File: config.mk
export PLATFORM = asap7
export DESIGN_NAME = pipeline_stall_ctrl_flat
export DESIGN_NICKNAME = d
export VERILOG_FILES = /design/src/rtl/pipeline_stall_ctrl_if.sv /design/src/rtl/pipeline_stall_ctrl.sv /design/src/flat_wrapper.sv
export SDC_FILE = /design/constraint.sdc
export NUM_CORES = 1
export LEC_CHECK = 0
export ABC_AREA = 1
export BUFFER_PORTS_ARGS = -buffer_cell BUFx2_ASAP7_75t_R
export CORE_ASPECT_RATIO = 1.4
export CORE_UTILIZATION = 48
export CORNER = BC
export CTS_CLUSTER_DIAMETER = 8
export CTS_CLUSTER_SIZE = 24
export DETAILED_ROUTE_END_ITERATION = 16
export GPL_ROUTABILITY_DRIVEN = 1
export MAX_ROUTING_LAYER = M5
export PLACE_DENSITY = 0.76
export SYNTH_ARGS = -nofsm -noshare
export SYNTH_HDL_FRONTEND = slang
export SYNTH_SLANG_ARGS = --single-unit
File: constraint.sdc
# times in ps, capacitances in fF
create_clock -name clk -period 210 [get_ports clk]
set_input_delay 10.5 -clock clk [delete_from_list [all_inputs] [get_ports clk]]
set_output_delay 10.5 -clock clk [all_outputs]
set_load 5 [all_outputs]
File: src/rtl/pipeline_stall_ctrl_if.sv
// pipeline_stall_ctrl_if: hazard/cache/redirect inputs (master drives) and stage controls, watchdog, stall counter (slave drives)
interface pipeline_stall_ctrl_if #(
  parameter int REG_W = 5,
  parameter int CNT_W = 16
);
  logic             IDEX_MemRead;
  logic [REG_W-1:0] IDEX_RegRt;
  logic [REG_W-1:0] IFID_RegRs;
  logic [REG_W-1:0] IFID_RegRt;
  logic             ICache_stall;
  logic             DCache_stall;
  logic             BranchTaken;
  logic             Jump;
  logic             PCWrite;
  logic             IFIDWrite;
  logic             IFIDFlush;
  logic             IDEXBubble;
  logic             PipeHold;
  logic             hold_timeout;
  logic [CNT_W-1:0] stall_cnt;
  modport master (
    output IDEX_MemRead, IDEX_RegRt, IFID_RegRs, IFID_RegRt,
           ICache_stall, DCache_stall, BranchTaken, Jump,
    input  PCWrite, IFIDWrite, IFIDFlush, IDEXBubble, PipeHold,
           hold_timeout, stall_cnt
  );
  modport slave (
    input  IDEX_MemRead, IDEX_RegRt, IFID_RegRs, IFID_RegRt,
           ICache_stall, DCache_stall, BranchTaken, Jump,
    output PCWrite, IFIDWrite, IFIDFlush, IDEXBubble, PipeHold,
           hold_timeout, stall_cnt
  );
endinterface

File: src/rtl/pipeline_stall_ctrl.sv
// pipeline_stall_ctrl: prioritised stall/flush sequencer (clk, rst, bus: hazard/cache/redirect in; PC/IFID/IDEX/hold controls, hold_timeout, stall_cnt out)
module pipeline_stall_ctrl #(
  parameter int REG_W    = 5,
  parameter int CNT_W    = 16,
  parameter int MAX_HOLD = 64
) (
  input logic clk,
  input logic rst,
  pipeline_stall_ctrl_if.slave bus
);
  localparam int HW = $clog2(MAX_HOLD + 1);
  localparam logic [HW-1:0] HMAX = HW'(MAX_HOLD);
  typedef enum logic [1:0] {RUN, HOLD, BUBBLE} state_t;
  state_t           r_state, w_next;
  logic             r_flush_pending, w_flush_pending;
  logic [HW-1:0]    r_hold_len, w_hold_len;
  logic             r_hold_timeout;
  logic [CNT_W-1:0] r_stall_cnt;
  logic             w_cache, w_redirect, w_loaduse;
  logic             w_pc, w_ifw, w_flush, w_bubble, w_hold;
  assign w_cache    = bus.ICache_stall | bus.DCache_stall;
  assign w_redirect = bus.BranchTaken | bus.Jump;
  assign w_loaduse  = bus.IDEX_MemRead && bus.IDEX_RegRt != '0 &&
                      (bus.IDEX_RegRt == bus.IFID_RegRs || bus.IDEX_RegRt == bus.IFID_RegRt);
  assign w_hold_len = w_cache ? (r_hold_len == HMAX ? r_hold_len : r_hold_len + 1'b1) : '0;
  always_comb begin
    w_next          = RUN;
    w_flush_pending = r_flush_pending;
    w_pc            = 1'b1;
    w_ifw           = 1'b1;
    w_flush         = 1'b0;
    w_bubble        = 1'b0;
    w_hold          = 1'b0;
    if (w_cache) begin
      w_pc            = 1'b0;
      w_ifw           = 1'b0;
      w_hold          = 1'b1;
      w_flush_pending = r_flush_pending | w_redirect;
      w_next          = HOLD;
    end else if (r_flush_pending) begin
      w_flush         = 1'b1;
      w_flush_pending = 1'b0;
    end else if (w_loaduse && r_state != BUBBLE) begin
      w_pc     = 1'b0;
      w_ifw    = 1'b0;
      w_bubble = 1'b1;
      w_next   = BUBBLE;
    end else if (w_redirect) begin
      w_flush = 1'b1;
    end
  end
  always_ff @(posedge clk) begin
    if (rst) begin
      r_state         <= RUN;
      r_flush_pending <= 1'b0;
      r_hold_len      <= '0;
      r_hold_timeout  <= 1'b0;
      r_stall_cnt     <= '0;
    end else begin
      r_state         <= w_next;
      r_flush_pending <= w_flush_pending;
      r_hold_len      <= w_hold_len;
      r_hold_timeout  <= r_hold_timeout | (w_hold_len == HMAX);
      r_stall_cnt     <= r_stall_cnt + CNT_W'(!w_pc && r_stall_cnt != '1);
    end
  end
  assign bus.PCWrite      = w_pc;
  assign bus.IFIDWrite    = w_ifw;
  assign bus.IFIDFlush    = w_flush;
  assign bus.IDEXBubble   = w_bubble;
  assign bus.PipeHold     = w_hold;
  assign bus.hold_timeout = r_hold_timeout;
  assign bus.stall_cnt    = r_stall_cnt;
endmodule

File: src/flat_wrapper.sv
// flat-port wrapper written by rule: the top's interface ports become plain ports
module pipeline_stall_ctrl_flat 
#(
  parameter int REG_W    = 5,
  parameter int CNT_W    = 16,
  parameter int MAX_HOLD = 64
)
  (clk, rst, bus_IDEX_MemRead, bus_IDEX_RegRt, bus_IFID_RegRs, bus_IFID_RegRt, bus_ICache_stall, bus_DCache_stall, bus_BranchTaken, bus_Jump, bus_PCWrite, bus_IFIDWrite, bus_IFIDFlush, bus_IDEXBubble, bus_PipeHold, bus_hold_timeout, bus_stall_cnt);
  pipeline_stall_ctrl_if #(.REG_W(REG_W), .CNT_W(CNT_W)) bus_i ();
  input logic clk;
  input logic rst;
  input wire logic [$bits(bus_i.IDEX_MemRead)-1:0] bus_IDEX_MemRead;
  input wire logic [$bits(bus_i.IDEX_RegRt)-1:0] bus_IDEX_RegRt;
  input wire logic [$bits(bus_i.IFID_RegRs)-1:0] bus_IFID_RegRs;
  input wire logic [$bits(bus_i.IFID_RegRt)-1:0] bus_IFID_RegRt;
  input wire logic [$bits(bus_i.ICache_stall)-1:0] bus_ICache_stall;
  input wire logic [$bits(bus_i.DCache_stall)-1:0] bus_DCache_stall;
  input wire logic [$bits(bus_i.BranchTaken)-1:0] bus_BranchTaken;
  input wire logic [$bits(bus_i.Jump)-1:0] bus_Jump;
  output wire logic [$bits(bus_i.PCWrite)-1:0] bus_PCWrite;
  output wire logic [$bits(bus_i.IFIDWrite)-1:0] bus_IFIDWrite;
  output wire logic [$bits(bus_i.IFIDFlush)-1:0] bus_IFIDFlush;
  output wire logic [$bits(bus_i.IDEXBubble)-1:0] bus_IDEXBubble;
  output wire logic [$bits(bus_i.PipeHold)-1:0] bus_PipeHold;
  output wire logic [$bits(bus_i.hold_timeout)-1:0] bus_hold_timeout;
  output wire logic [$bits(bus_i.stall_cnt)-1:0] bus_stall_cnt;
  assign bus_i.IDEX_MemRead = bus_IDEX_MemRead;
  assign bus_i.IDEX_RegRt = bus_IDEX_RegRt;
  assign bus_i.IFID_RegRs = bus_IFID_RegRs;
  assign bus_i.IFID_RegRt = bus_IFID_RegRt;
  assign bus_i.ICache_stall = bus_ICache_stall;
  assign bus_i.DCache_stall = bus_DCache_stall;
  assign bus_i.BranchTaken = bus_BranchTaken;
  assign bus_i.Jump = bus_Jump;
  assign bus_PCWrite = bus_i.PCWrite;
  assign bus_IFIDWrite = bus_i.IFIDWrite;
  assign bus_IFIDFlush = bus_i.IFIDFlush;
  assign bus_IDEXBubble = bus_i.IDEXBubble;
  assign bus_PipeHold = bus_i.PipeHold;
  assign bus_hold_timeout = bus_i.hold_timeout;
  assign bus_stall_cnt = bus_i.stall_cnt;
  pipeline_stall_ctrl #(.REG_W(REG_W), .CNT_W(CNT_W), .MAX_HOLD(MAX_HOLD)) u_core (.clk(clk), .rst(rst), .bus(bus_i));
endmodule
== Word-level counts from Yosys, hierarchy flattened ==
Index checks and enable logic that the tools add are counted.
Operators by class
  add/subtract/negate cells: 2
  equal/unequal tests: 6
  multiplexer cells: 16
  bitwise gates (word level): 5
  reductions and logical operators: 9
Operators by type and width (count)
  16-bit by 1-bit adder with 16-bit output: 1
  16-bit inequality test, second input constant: 1
  7-bit equality test, second input constant: 2
  7-bit two-way mux: 2
  1-bit two-way mux: 13
  5-bit equality test: 2
  7-bit by 1-bit adder with 7-bit output, second input constant: 1
  5-bit nonzero test: 1
  1-bit logical AND: 4
  1-bit bitwise OR: 4
  3-bit OR reduction: 1
  2-bit two-way mux: 1
  2-bit inequality test, second input constant: 1
  2-bit OR reduction: 1
  1-bit zero test: 1
  1-bit logical OR: 1
  1-bit NOT: 1
Word-level totals
  register bits: 27
  output and inout bits: 22
  word-level logic and storage cells: 44

== Longest topological paths before layout ==
Gate-level depths: netlist (run 1).
  word-level depth: 10
  depth in mapped cells: 10

== Worst setup path before layout (run 1) ==
OpenSTA, ideal clock, no wires.
  kind: reg-to-reg
  start: register u_core.r_stall_cnt[14], in the netlist u_core.bus.stall_cnt[14]
  end: register u_core.r_stall_cnt[10], in the netlist u_core.bus.stall_cnt[10]
  library setup time: 11.4 ps
  data arrival time: 211.0 ps
  data required time: 198.6 ps
  setup slack: -12.4 ps
  cell stages (with the launch flop): 9
  buffers on the path: 0
  clock period less this slack: 222.4 ps
  cells stage by stage: DFFHQNx1 -> INVx1 -> AND3x1 -> AND4x1 -> AOI21x1 -> NAND3x2 -> NOR2x2 -> XOR2x2 -> NOR2x2
On the way
  longest elaborated chain between the ends: 3
RTL lines
  start: declaration: line pipeline_stall_ctrl.sv:18  | logic [CNT_W-1:0] r_stall_cnt;
  start signal: assignment: line pipeline_stall_ctrl.sv:64  | r_stall_cnt <= r_stall_cnt + CNT_W'(!w_pc && r_stall_cnt != '1);
  16-bit inequality test: line pipeline_stall_ctrl.sv:64
  1-bit logical AND: line pipeline_stall_ctrl.sv:64
  16-bit by 1-bit adder with 16-bit output: line pipeline_stall_ctrl.sv:64
Every way passes these cells.
A chain may end at the register's enable or synchronous reset.

== Final worst setup path (run 1) ==
  start: register u_core.r_stall_cnt[7], in the netlist u_core.bus.stall_cnt[7]
  end: register u_core.r_stall_cnt[10], in the netlist u_core.bus.stall_cnt[10]
On the way
  longest elaborated chain between the ends: 3
RTL lines (line)
  16-bit inequality test: pipeline_stall_ctrl.sv:64
  1-bit logical AND: pipeline_stall_ctrl.sv:64
  16-bit by 1-bit adder with 16-bit output *: pipeline_stall_ctrl.sv:64
Mark *: on every way between the ends. The rest lies on a longest branch, timed or not.

==> results of run 1 <==
## cell type report
class,instances,share of cell area [%]
timing repair buffer,67,16.86
sequential,27,24.55
multi-input combinational,131,46.00
tap,62,5.636
clock buffer,4,0.9091
inverter,42,6.045
## worst max-delay path by stage
| stage | start | end | slack (ps) |
|---|---|---|---|
| finish | u_core.bus.stall_cnt[7]$_SDFF_PP0_ | u_core.bus.stall_cnt[10]$_SDFF_PP0_ | 3 |
| global route | u_core.r_flush_pending$_SDFF_PP0_ | bus_IFIDFlush | -7 |
| CTS | u_core.r_flush_pending$_SDFF_PP0_ | bus_IFIDFlush | 0.4 |
| detailed placement | u_core.bus.stall_cnt[7]$_SDFF_PP0_ | u_core.bus.stall_cnt[12]$_SDFF_PP0_ | 1 |
| global placement | u_core.bus.stall_cnt[7]$_SDFF_PP0_ | u_core.bus.stall_cnt[8]$_SDFF_PP0_ | 4 |
| floorplan | u_core.bus.stall_cnt[2]$_SDFF_PP0_ | u_core.bus.stall_cnt[10]$_SDFF_PP0_ | -11 |
## registers in the layout (all words and copies together), names as in the netlist
| name | count |
|---|---|
| u_core.bus.stall_cnt | 16 |
| u_core.r_hold_len | 7 |
| u_core.r_flush_pending | 1 |
| u_core.bus.hold_timeout | 1 |
| u_core.r_state | 2 |
## cell families (layout without fill, tap and decap cells)
logic type / after synthesis / in the layout / share of synthesized area [%]
simple gates: 88 / 88 / 37.22
compound gates: 28 / 28 / 12.13
flops: 27 / 27 / 32.10
buf+inv: 45 / 113 / 8.740
xor+xnor: 15 / 15 / 9.810
## power by group through the flow
stage | clock network [W] | logic [W] | registers (W)
after floorplan | 0 | 0.0000589 | 0.000209
after global placement | 0 | 0.0000822 | 0.000208
after detailed placement | 0 | 0.0000828 | 0.000208
after CTS | 0.0000848 | 0.0000848 | 0.000201
after global routing | 0.0000901 | 0.0000909 | 0.000201
final | 0.0000830 | 0.0000870 | 0.000201
## layer usage
| layer | vias to the layer above | wire length, µm | GRT usage (%) |
|---|---|---|---|
| M2 | 924 | 147 | 12.98 |
| M3 | 65 | 232 | 15.12 |
| M5 | 0 | 33 | 3.504 |
| M7 | - | 0 | - |
| M6 | 0 | 0 | - |
| M1 | 770 | - | - |
| M4 | 39 | 18 | 1.739 |
## worst min-delay path: stages
cell    delay (ps)
BUFx2           11
INVx1            5
AND3x1          19
NOR2x1           7
## timing repair
action	CTS	global route
setup endpoints to repair	1	11
setup buffers	1	1
endpoints found under the hold margin	7	0
gates resized for setup	0	11
pin swaps	0	2
hold buffers	3	0
## placed cells by master, fill, tap and decap left out, types with 2 or more instances in the layout
cell / count
XNOR2x2: 7
NAND2x1: 14
DFFHQNx1: 27
AND4x1: 2
NAND3x1: 7
NOR2x1: 23
BUFx2: 47
BUFx3: 21
AOI21x1: 10
NAND3x2: 2
NOR2x2: 6
AND2x2: 8
OAI21x1: 4
NOR3x1: 2
AO21x1: 8
INVx1: 35
INVx2: 7
BUFx6f: 3
XOR2x2: 8
OA21x2: 4
OR4x1: 4
AND3x1: 18
## through the flow
step / setup WS (ps) / utilization [%] / hold slack (ps)
3_5_place_dp: 1.164 / 61.64 / 36.57
2_1_floorplan: -10.75 / - / 9.498
5_1_grt: -6.976 / 63.93 / 2.245
3_3_place_gp: 3.900 / 61.64 / 36.22
6_report: 3.274 / 63.93 / 0.7740
4_1_cts: 0.4222 / 62.83 / 0.8914
==> flow_metrics.tcl, run 1 <==
set metrics [dict create \
    status "finished, final reports clean" \
    post_drt_via_cell_ratio 5.399 \
    async_flop_share_pct 0 \
    tns_ps 0 \
    worstHoldStart "bus_BranchTaken" \
    worst_pin_slew_ps 59.20 \
    cp_top_family "simple AND/OR/NAND/NOR gates" \
    initial_core_util_pct 48.88 \
    grt_max_degree 15 \
    clock_skew_ps 3.093 \
    p_sw_w 0.0001057 \
    synthesis.area_um2 24.52 \
    timing.reg2reg.setup_slack_ps 3 \
    crit_cells 8 \
    cp_max_fo 4 \
    drc_errors 0 \
    netlist_top_cells_area "DFFHQNx1 (32%), NOR2x1 (8.9%), AND3x1 (6.4%)" \
    nFillCells 298 \
    drt_first_pass_iters 2 \
    r2r_cells 8 \
    pwr-share-comb_pct 23.5 \
    synthCells 203 \
    rr_startpoint "u_core.bus.stall_cnt[7]$_SDFF_PP0_" \
    htree_levels 1 \
    power_frac_seq_pct 54.2 \
    ant_nets 0 \
    cts_root_buf "BUFx2" \
    hold_viol 0 \
    seq_area_um2 7.873 \
    timing.rr.end "u_core.bus.stall_cnt[10]$_SDFF_PP0_" \
    io_buffers 43 \
    drv_slew 0 \
    finalWirelength_um 432 \
    clock_power_share_pct 22.4 \
    cap_violations 0 \
    multi_input_area_um2 14.76 \
    synthToLayoutAreaGrowth_pct 30.79 \
    crit_chain "NOR2x1 -> AND3x1 -> AND4x1 -> AOI21x1 -> NAND3x2 -> NOR2x2 -> XOR2x2 -> NOR2x2" \
    wire_per_inst_um 1.297 \
    synth.ff_latch_count 27 \
    path_common_cell "NOR2x2" \
    clk_latency_ps 37 \
    yosys.cell_count.top_type "INVx1" \
    ys_seq_area_share_pct 32.10 \
    gr-total-overflow 0 \
    synthDistinctLibCells 24 \
    place_hpwl_um 373.8 \
    p_int_w 0.0002653 \
    cp.required_ps 241 \
    final-setup-viol-count 0 \
    track_usage_pct 8.950 \
    placedCellCount 324 \
    crit_buf_inv 0 \
    critPathKind "reg -> reg" \
    yosysWarnings 1 \
    clock.fmax_mhz 4837 \
    p_total_w 0.0003710 \
    dieArea_um2 84.07 \
    avgSynthCellArea_um2 0.1208 \
    placed_area_um2 30.92 \
    grt_pass1_vias 1876 \
    power.density_nw_per_um2 11570 \
    diodes 0 \
    hold_end "u_core.r_flush_pending$_SDFF_PP0_" \
    vdd_drop_max_v 0.002722 \
    numCtsBuffers 3 \
    cts_max_path_buffers 2 \
    core_region_area_um2 50.17 \
    power_leakage_nw 21.30 \
    fin_area_um2 32.08 \
    critPathMaxStageDelay_ps 45 \
    cts_tree "done" \
    path_clk_slew_ps 32 \
    gp_congestion 0.5614 \
    grt_pass1_wl_um 764 \
    crit_arrival_ps 238 \
    p_sw_share_pct 28.49 \
    cp-end-kind "flip-flop" \
    stdcell_count 333 \
    syn-num-nets 225 \
    die_h_um 10.46 \
    first_iter_violations 31 \
    die_w_um 8.040 \
    rows 31 \
    synth_ff_type "DFFHQNx1" \
    cpMaxStageDelayCell "DFFHQNx1" \
    hp-class "in -> reg" \
    nets 294 \
    drive_gt1_share_pct 42.80 \
    cp-start-kind "flip-flop" \
    yosysTopAreaCell "DFFHQNx1" \
    post-route-period-util_pct 98.44 \
    synth_common_cells "INVx1 (36), DFFHQNx1 (27), NOR2x1 (25)" \
    clock-sinks 27 \
    rsz0062_at_grt "true" \
    vias 1798 \
    synth_top_area_share_pct 32.10 \
    period_minus_slack_ps 206.7 \
    slew_headroom_pct 81.50 \
    hold_depth 4 \
    ios 44 \
]
Power figures use the tool's default switching activity.
==> run 2: changes to the inputs <==
--- a/config.mk
+++ b/config.mk
@@ -16,6 +16,7 @@
 export GPL_ROUTABILITY_DRIVEN = 1
 export MAX_ROUTING_LAYER = M5
 export PLACE_DENSITY = 0.76
+export REMOVE_ABC_BUFFERS = 1
 export SYNTH_ARGS = -nofsm -noshare
 export SYNTH_HDL_FRONTEND = slang
 export SYNTH_SLANG_ARGS = --single-unit
==> flow_metrics.tcl, run 2 (synthesis gave the netlist of run 1 again) <==
set metrics [dict create \
    p_sw_w 0.0001129 \
    htree_levels 1 \
    final_common_cell "BUFx2" \
    post_drt_via_cell_ratio 5.356 \
    crit_arrival_ps 238 \
    gp_congestion 0.5775 \
    pwr-share-comb_pct 20.2 \
    clk_latency_ps 39 \
    clock_power_share_pct 33.8 \
    track_usage_pct 9.384 \
    hold_depth 3 \
    tns_ps 0 \
    rows 31 \
    p_sw_share_pct 25.83 \
    final-setup-viol-count 0 \
    post-route-period-util_pct 98.37 \
    numCtsBuffers 3 \
    cp-end-kind "flip-flop" \
    gr-total-overflow 0 \
    cap_violations 0 \
    p_int_w 0.0003241 \
    wl_m4_um 34 \
    m2_length_um 171 \
    worst_pin_slew_ps 71.88 \
    power.density_nw_per_um2 13180 \
    slew_headroom_pct 77.54 \
    critPathKind "reg -> reg" \
    largest_reg_flops 16 \
    grt_max_degree 17 \
    die_h_um 10.46 \
    grt_pass1_vias 1866 \
    placedCellCount 327 \
    stdcell_count 343 \
    r2r_cells 9 \
    die_w_um 8.040 \
    cts_root_buf "BUFx2" \
    highest_layer "M5" \
    cts_tree "done" \
    io_buffers 43 \
    cp_max_fo 3 \
    period_minus_slack_ps 206.6 \
    drv_slew 0 \
    timing.rr.end "u_core.bus.stall_cnt[8]$_SDFF_PP0_" \
    synthToLayoutAreaGrowth_pct 35.19 \
    core_region_area_um2 50.17 \
    drive_gt1_share_pct 44.48 \
    power_leakage_nw 22.54 \
    utilization_pct 66.09 \
    vias 1837 \
    cp.required_ps 242 \
    power_frac_seq_pct 46.0 \
    drc_errors 0 \
    status "finished, final reports clean" \
    place_hpwl_um 389.3 \
    wire_per_inst_um 1.399 \
    vdd_drop_max_v 0.006609 \
    p_total_w 0.0004370 \
    drt_first_pass_iters 3 \
    cts_max_path_buffers 2 \
    ios 44 \
    routed-wl-m3_um 258 \
    hold_end "u_core.bus.stall_cnt[14]$_SDFF_PP0_" \
    fin_area_um2 33.15 \
    dieArea_um2 84.07 \
    clock-sinks 27 \
    rsz0062_at_grt "true" \
    cp-start-kind "flip-flop" \
    grt_pass1_wl_um 782 \
    final_cell_mix "BUFx2 (48), INVx1 (36), BUFx3 (31), DFFHQNx1 (27), NOR2x1 (24)" \
    path_clk_slew_ps 36 \
    worstHoldStart "rst" \
    finalWirelength_um 480 \
    rr_startpoint "u_core.bus.stall_cnt[0]$_SDFF_PP0_" \
    timing.reg2reg.setup_slack_ps 3 \
    first_iter_violations 29 \
    hp-class "in -> reg" \
    ant_nets 0 \
    initial_core_util_pct 48.88 \
    nets 304 \
    diodes 0 \
    clock.fmax_mhz 4841 \
    clock_skew_ps 3.593 \
    hold_viol 0 \
    placed_area_um2 31.17 \
]
run 2: area by class of cell:
class                           count  area (µm²)
Sequential cell                    27       7.873
Timing Repair Buffer               77       6.138
Tap cell                           62       1.808
Multi-Input combinational cell    131       14.76
Clock buffer                        4      0.6561
Fill cell                         266       17.01
Inverter                           42       1.925
run 2: worst max path at each step:
stage | start | end | cells past startpoint
6_report | u_core.bus.stall_cnt[0]$_SDFF_PP0_ | u_core.bus.stall_cnt[8]$_SDFF_PP0_ | 9
3_5_place_dp | u_core.bus.stall_cnt[7]$_SDFF_PP0_ | u_core.bus.stall_cnt[10]$_SDFF_PP0_ | 8
5_1_grt | u_core.bus.stall_cnt[0]$_SDFF_PP0_ | u_core.bus.stall_cnt[8]$_SDFF_PP0_ | 9
2_1_floorplan | u_core.bus.stall_cnt[14]$_SDFF_PP0_ | u_core.bus.stall_cnt[10]$_SDFF_PP0_ | 8
4_1_cts | u_core.r_flush_pending$_SDFF_PP0_ | bus_IFIDFlush | 9
3_3_place_gp | u_core.bus.stall_cnt[7]$_SDFF_PP0_ | u_core.bus.stall_cnt[10]$_SDFF_PP0_ | 8
run 2: routing by layer:
| metal | global-route usage (%) | vias up |
|---|---|---|
| M7 | - | - |
| M6 | - | 0 |
| M5 | 2.336 | 0 |
| M4 | 1.787 | 17 |
| M3 | 17.14 | 93 |
| M2 | 13.28 | 937 |
| M1 | - | 790 |
run 2: power groups by stage:
stage                     logic (W)  registers (W)  clock network, W
after floorplan           0.0000563       0.000209                 0
after global placement    0.0000829       0.000208                 0
after detailed placement  0.0000834       0.000208                 0
after CTS                 0.0000865       0.000201          0.000149
after global routing      0.0000918       0.000201          0.000154
final                     0.0000883       0.000201          0.000148
run 2: through the flow:
stage | hold slack, ps | worst slack (ps)
floorplan | 5.234 | -12.09
global placement | 36.31 | 3.096
detailed placement | 36.58 | 0.3167
CTS | 3.599 | 2.546
global route | 3.441 | -2.995
finish | 4.753 | 3.426
run 2: worst max-delay path: stages (launching register included):
cell and delay (ps):
DFFHQNx1 50, NOR2x2 10, AND3x1 21, AND4x1 24
AOI21x1 18, BUFx3 23, NAND3x2 13, NOR2x2 14
NOR2x1 9, AND2x2 15
run 2: timing repair:
action / CTS / global route
setup buffers: 5 / 2
hold endpoints to repair: 8 / 0
hold buffers: 5 / 0
resized for setup: 0 / 7
setup endpoints to repair: 2 / 5
pin swaps: 3 / 8
==> run 3: changes to the inputs <==
--- a/config.mk
+++ b/config.mk
@@ -6,16 +6,16 @@
 export NUM_CORES = 1
 export LEC_CHECK = 0
 export ABC_AREA = 1
-export BUFFER_PORTS_ARGS = -buffer_cell BUFx2_ASAP7_75t_R
 export CORE_ASPECT_RATIO = 1.4
 export CORE_UTILIZATION = 48
 export CORNER = BC
 export CTS_CLUSTER_DIAMETER = 8
 export CTS_CLUSTER_SIZE = 24
 export DETAILED_ROUTE_END_ITERATION = 16
+export DONT_BUFFER_PORTS = 1
 export GPL_ROUTABILITY_DRIVEN = 1
 export MAX_ROUTING_LAYER = M5
-export PLACE_DENSITY = 0.76
+export PLACE_DENSITY = 0.68
 export REMOVE_ABC_BUFFERS = 1
 export SYNTH_ARGS = -nofsm -noshare
 export SYNTH_HDL_FRONTEND = slang
==> flow_metrics.tcl, run 3 (synthesis gave the netlist of run 1 again) <==
set metrics [dict create \
    status "finished, final reports clean" \
    htree_levels 1 \
    post-route-period-util_pct 99.35 \
    crit_chain "NOR2x2 -> AND3x1 -> AND4x1 -> AOI21x1 -> BUFx6f -> NAND2x2 -> NOR2x2 -> NAND2x1 -> AND3x1" \
    path_clk_slew_ps 36 \
    hp-class "in -> reg" \
    numCtsBuffers 3 \
    grt_pass1_vias 1748 \
    ios 44 \
    clock-sinks 27 \
    hold_depth 4 \
    power.density_nw_per_um2 13670 \
    cts_max_path_buffers 2 \
    multi_input_area_um2 14.62 \
    die_w_um 8.040 \
    first_iter_violations 13 \
    clock.fmax_mhz 4793 \
    initial_core_util_pct 48.88 \
    largest_reg_flops 16 \
    drc_errors 0 \
    worst_pin_slew_ps 53.05 \
    finalWirelength_um 465 \
    slew_headroom_pct 83.42 \
    nFillCells 273 \
    crit_arrival_ps 239 \
    final_common_cell "INVx1" \
    seq_area_um2 7.888 \
    crit_buf_inv 1 \
    vdd_drop_max_v 0.006032 \
    grt_pass1_wl_um 756 \
    cpMaxStageDelayCell "DFFHQNx1" \
    timing.rr.end "u_core.bus.stall_cnt[3]$_SDFF_PP0_" \
    final-setup-viol-count 0 \
    worstHoldStart "rst" \
    clock_skew_ps 4.152 \
    rr_startpoint "u_core.bus.stall_cnt[1]$_SDFF_PP0_" \
    rows 31 \
    cp_top_family "simple AND/OR/NAND/NOR gates" \
    critPathKind "reg -> reg" \
    crit_cells 9 \
    period_minus_slack_ps 208.6 \
    cap_violations 0 \
    drv_slew 0 \
    drive_gt1_share_pct 38.43 \
    critPathMaxStageDelay_ps 50 \
    cp-start-kind "flip-flop" \
    drt_first_pass_iters 3 \
    hold_viol 0 \
    utilization_pct 62.13 \
    gp_congestion 0.6131 \
    clk_latency_ps 40 \
    wire_per_inst_um 1.467 \
    diodes 0 \
    die_h_um 10.46 \
    post_drt_via_cell_ratio 5.426 \
    final_cell_mix "INVx1 (36), BUFx3 (33), DFFHQNx1 (26), NOR2x1 (24), BUFx2 (20)" \
    power_leakage_nw 21.11 \
    timing.reg2reg.setup_slack_ps 1 \
    dieArea_um2 84.07 \
    cp.required_ps 241 \
    cts_tree "done" \
    core_region_area_um2 50.17 \
    r2r_cells 9 \
    io_buffers 0 \
    cp-end-kind "flip-flop" \
    nets 278 \
    track_usage_pct 9.084 \
    rsz0062_at_grt "true" \
    grt_max_degree 17 \
    vias 1720 \
    ant_nets 0 \
    synthToLayoutAreaGrowth_pct 27.11 \
    cp_max_fo 4 \
    hold_end "u_core.r_state[0]$_SDFF_PP0_" \
    place_hpwl_um 365.4 \
    tns_ps 0 \
    cts_root_buf "BUFx2" \
    gr-total-overflow 0 \
]
## run 3: how the worst max path moves through the flow
stage | startpoint | endpoint | slack (ps)
6_report | u_core.bus.stall_cnt[1]$_SDFF_PP0_ | u_core.bus.stall_cnt[3]$_SDFF_PP0_ | 1
4_1_cts | u_core.bus.stall_cnt[2]$_SDFF_PP0_ | u_core.bus.stall_cnt[3]$_SDFF_PP0_ | 0.9
3_3_place_gp | u_core.bus.stall_cnt[7]$_SDFF_PP0_ | u_core.bus.stall_cnt[10]$_SDFF_PP0_ | 1
2_1_floorplan | u_core.bus.stall_cnt[14]$_SDFF_PP0_ | u_core.bus.stall_cnt[10]$_SDFF_PP0_ | -12
5_1_grt | u_core.bus.stall_cnt[1]$_SDFF_PP0_ | u_core.bus.stall_cnt[3]$_SDFF_PP0_ | -5
3_5_place_dp | u_core.bus.stall_cnt[6]$_SDFF_PP0_ | u_core.bus.stall_cnt[10]$_SDFF_PP0_ | -0.4
## run 3: timing repair
item,4_1_cts,5_1_grt
hold endpoints to repair,24,10
setup buffers,5,3
gates resized for setup,2,2
hold buffers,16,2
pin swaps,3,7
endpoints found under the setup margin,1,7
## run 3: worst min-delay path: cells and delay by family
kind / cells / cell delay (ps)
buffers and inverters: 3 / 39
AND/OR/NAND/NOR: 1 / 5
## run 3: per-stage QoR
| stage | cells | hold WS [ps] | instance area, µm² | setup WS, ps | power, W |
|---|---|---|---|---|---|
| 6_report | 317 | 2.668 | 31.17 | 1.368 | 0.0004261 |
| 4_1_cts | 312 | -37.48 | 30.69 | 0.9376 | 0.0004230 |
| 2_1_floorplan | 200 | 5.234 | 24.30 | -12.09 | 0.0002651 |
| 3_5_place_dp | 287 | 7.089 | 28.30 | -0.4097 | 0.0002734 |
| 3_3_place_gp | 287 | 7.141 | 28.30 | 1.337 | 0.0002732 |
| 5_1_grt | 317 | 2.306 | 31.17 | -4.692 | 0.0004338 |
## run 3: area by class of cell
cell class,count,area share (%)
clock buffers,4,2.105
inverters,42,6.174
multi-input cells,131,46.91
flip-flops and latches,27,25.30
well taps,62,5.800
repair buffers,51,13.70
## run 3: power by group
group | switching, W | total [W] | internal [W]
registers | 0.00000360 | 0.000201 | 0.000198
logic | 0.0000391 | 0.0000767 | 0.0000375
clock network | 0.0000648 | 0.000148 | 0.0000834
## run 3: layer usage
metal,wire length (µm),track usage (%),vias up
M1,-,-,739
M2,160,12.49,886
M3,248,16.43,72
M4,35,2.560,23
M5,20,2.031,0
M6,0,-,0
M7,0,-,-
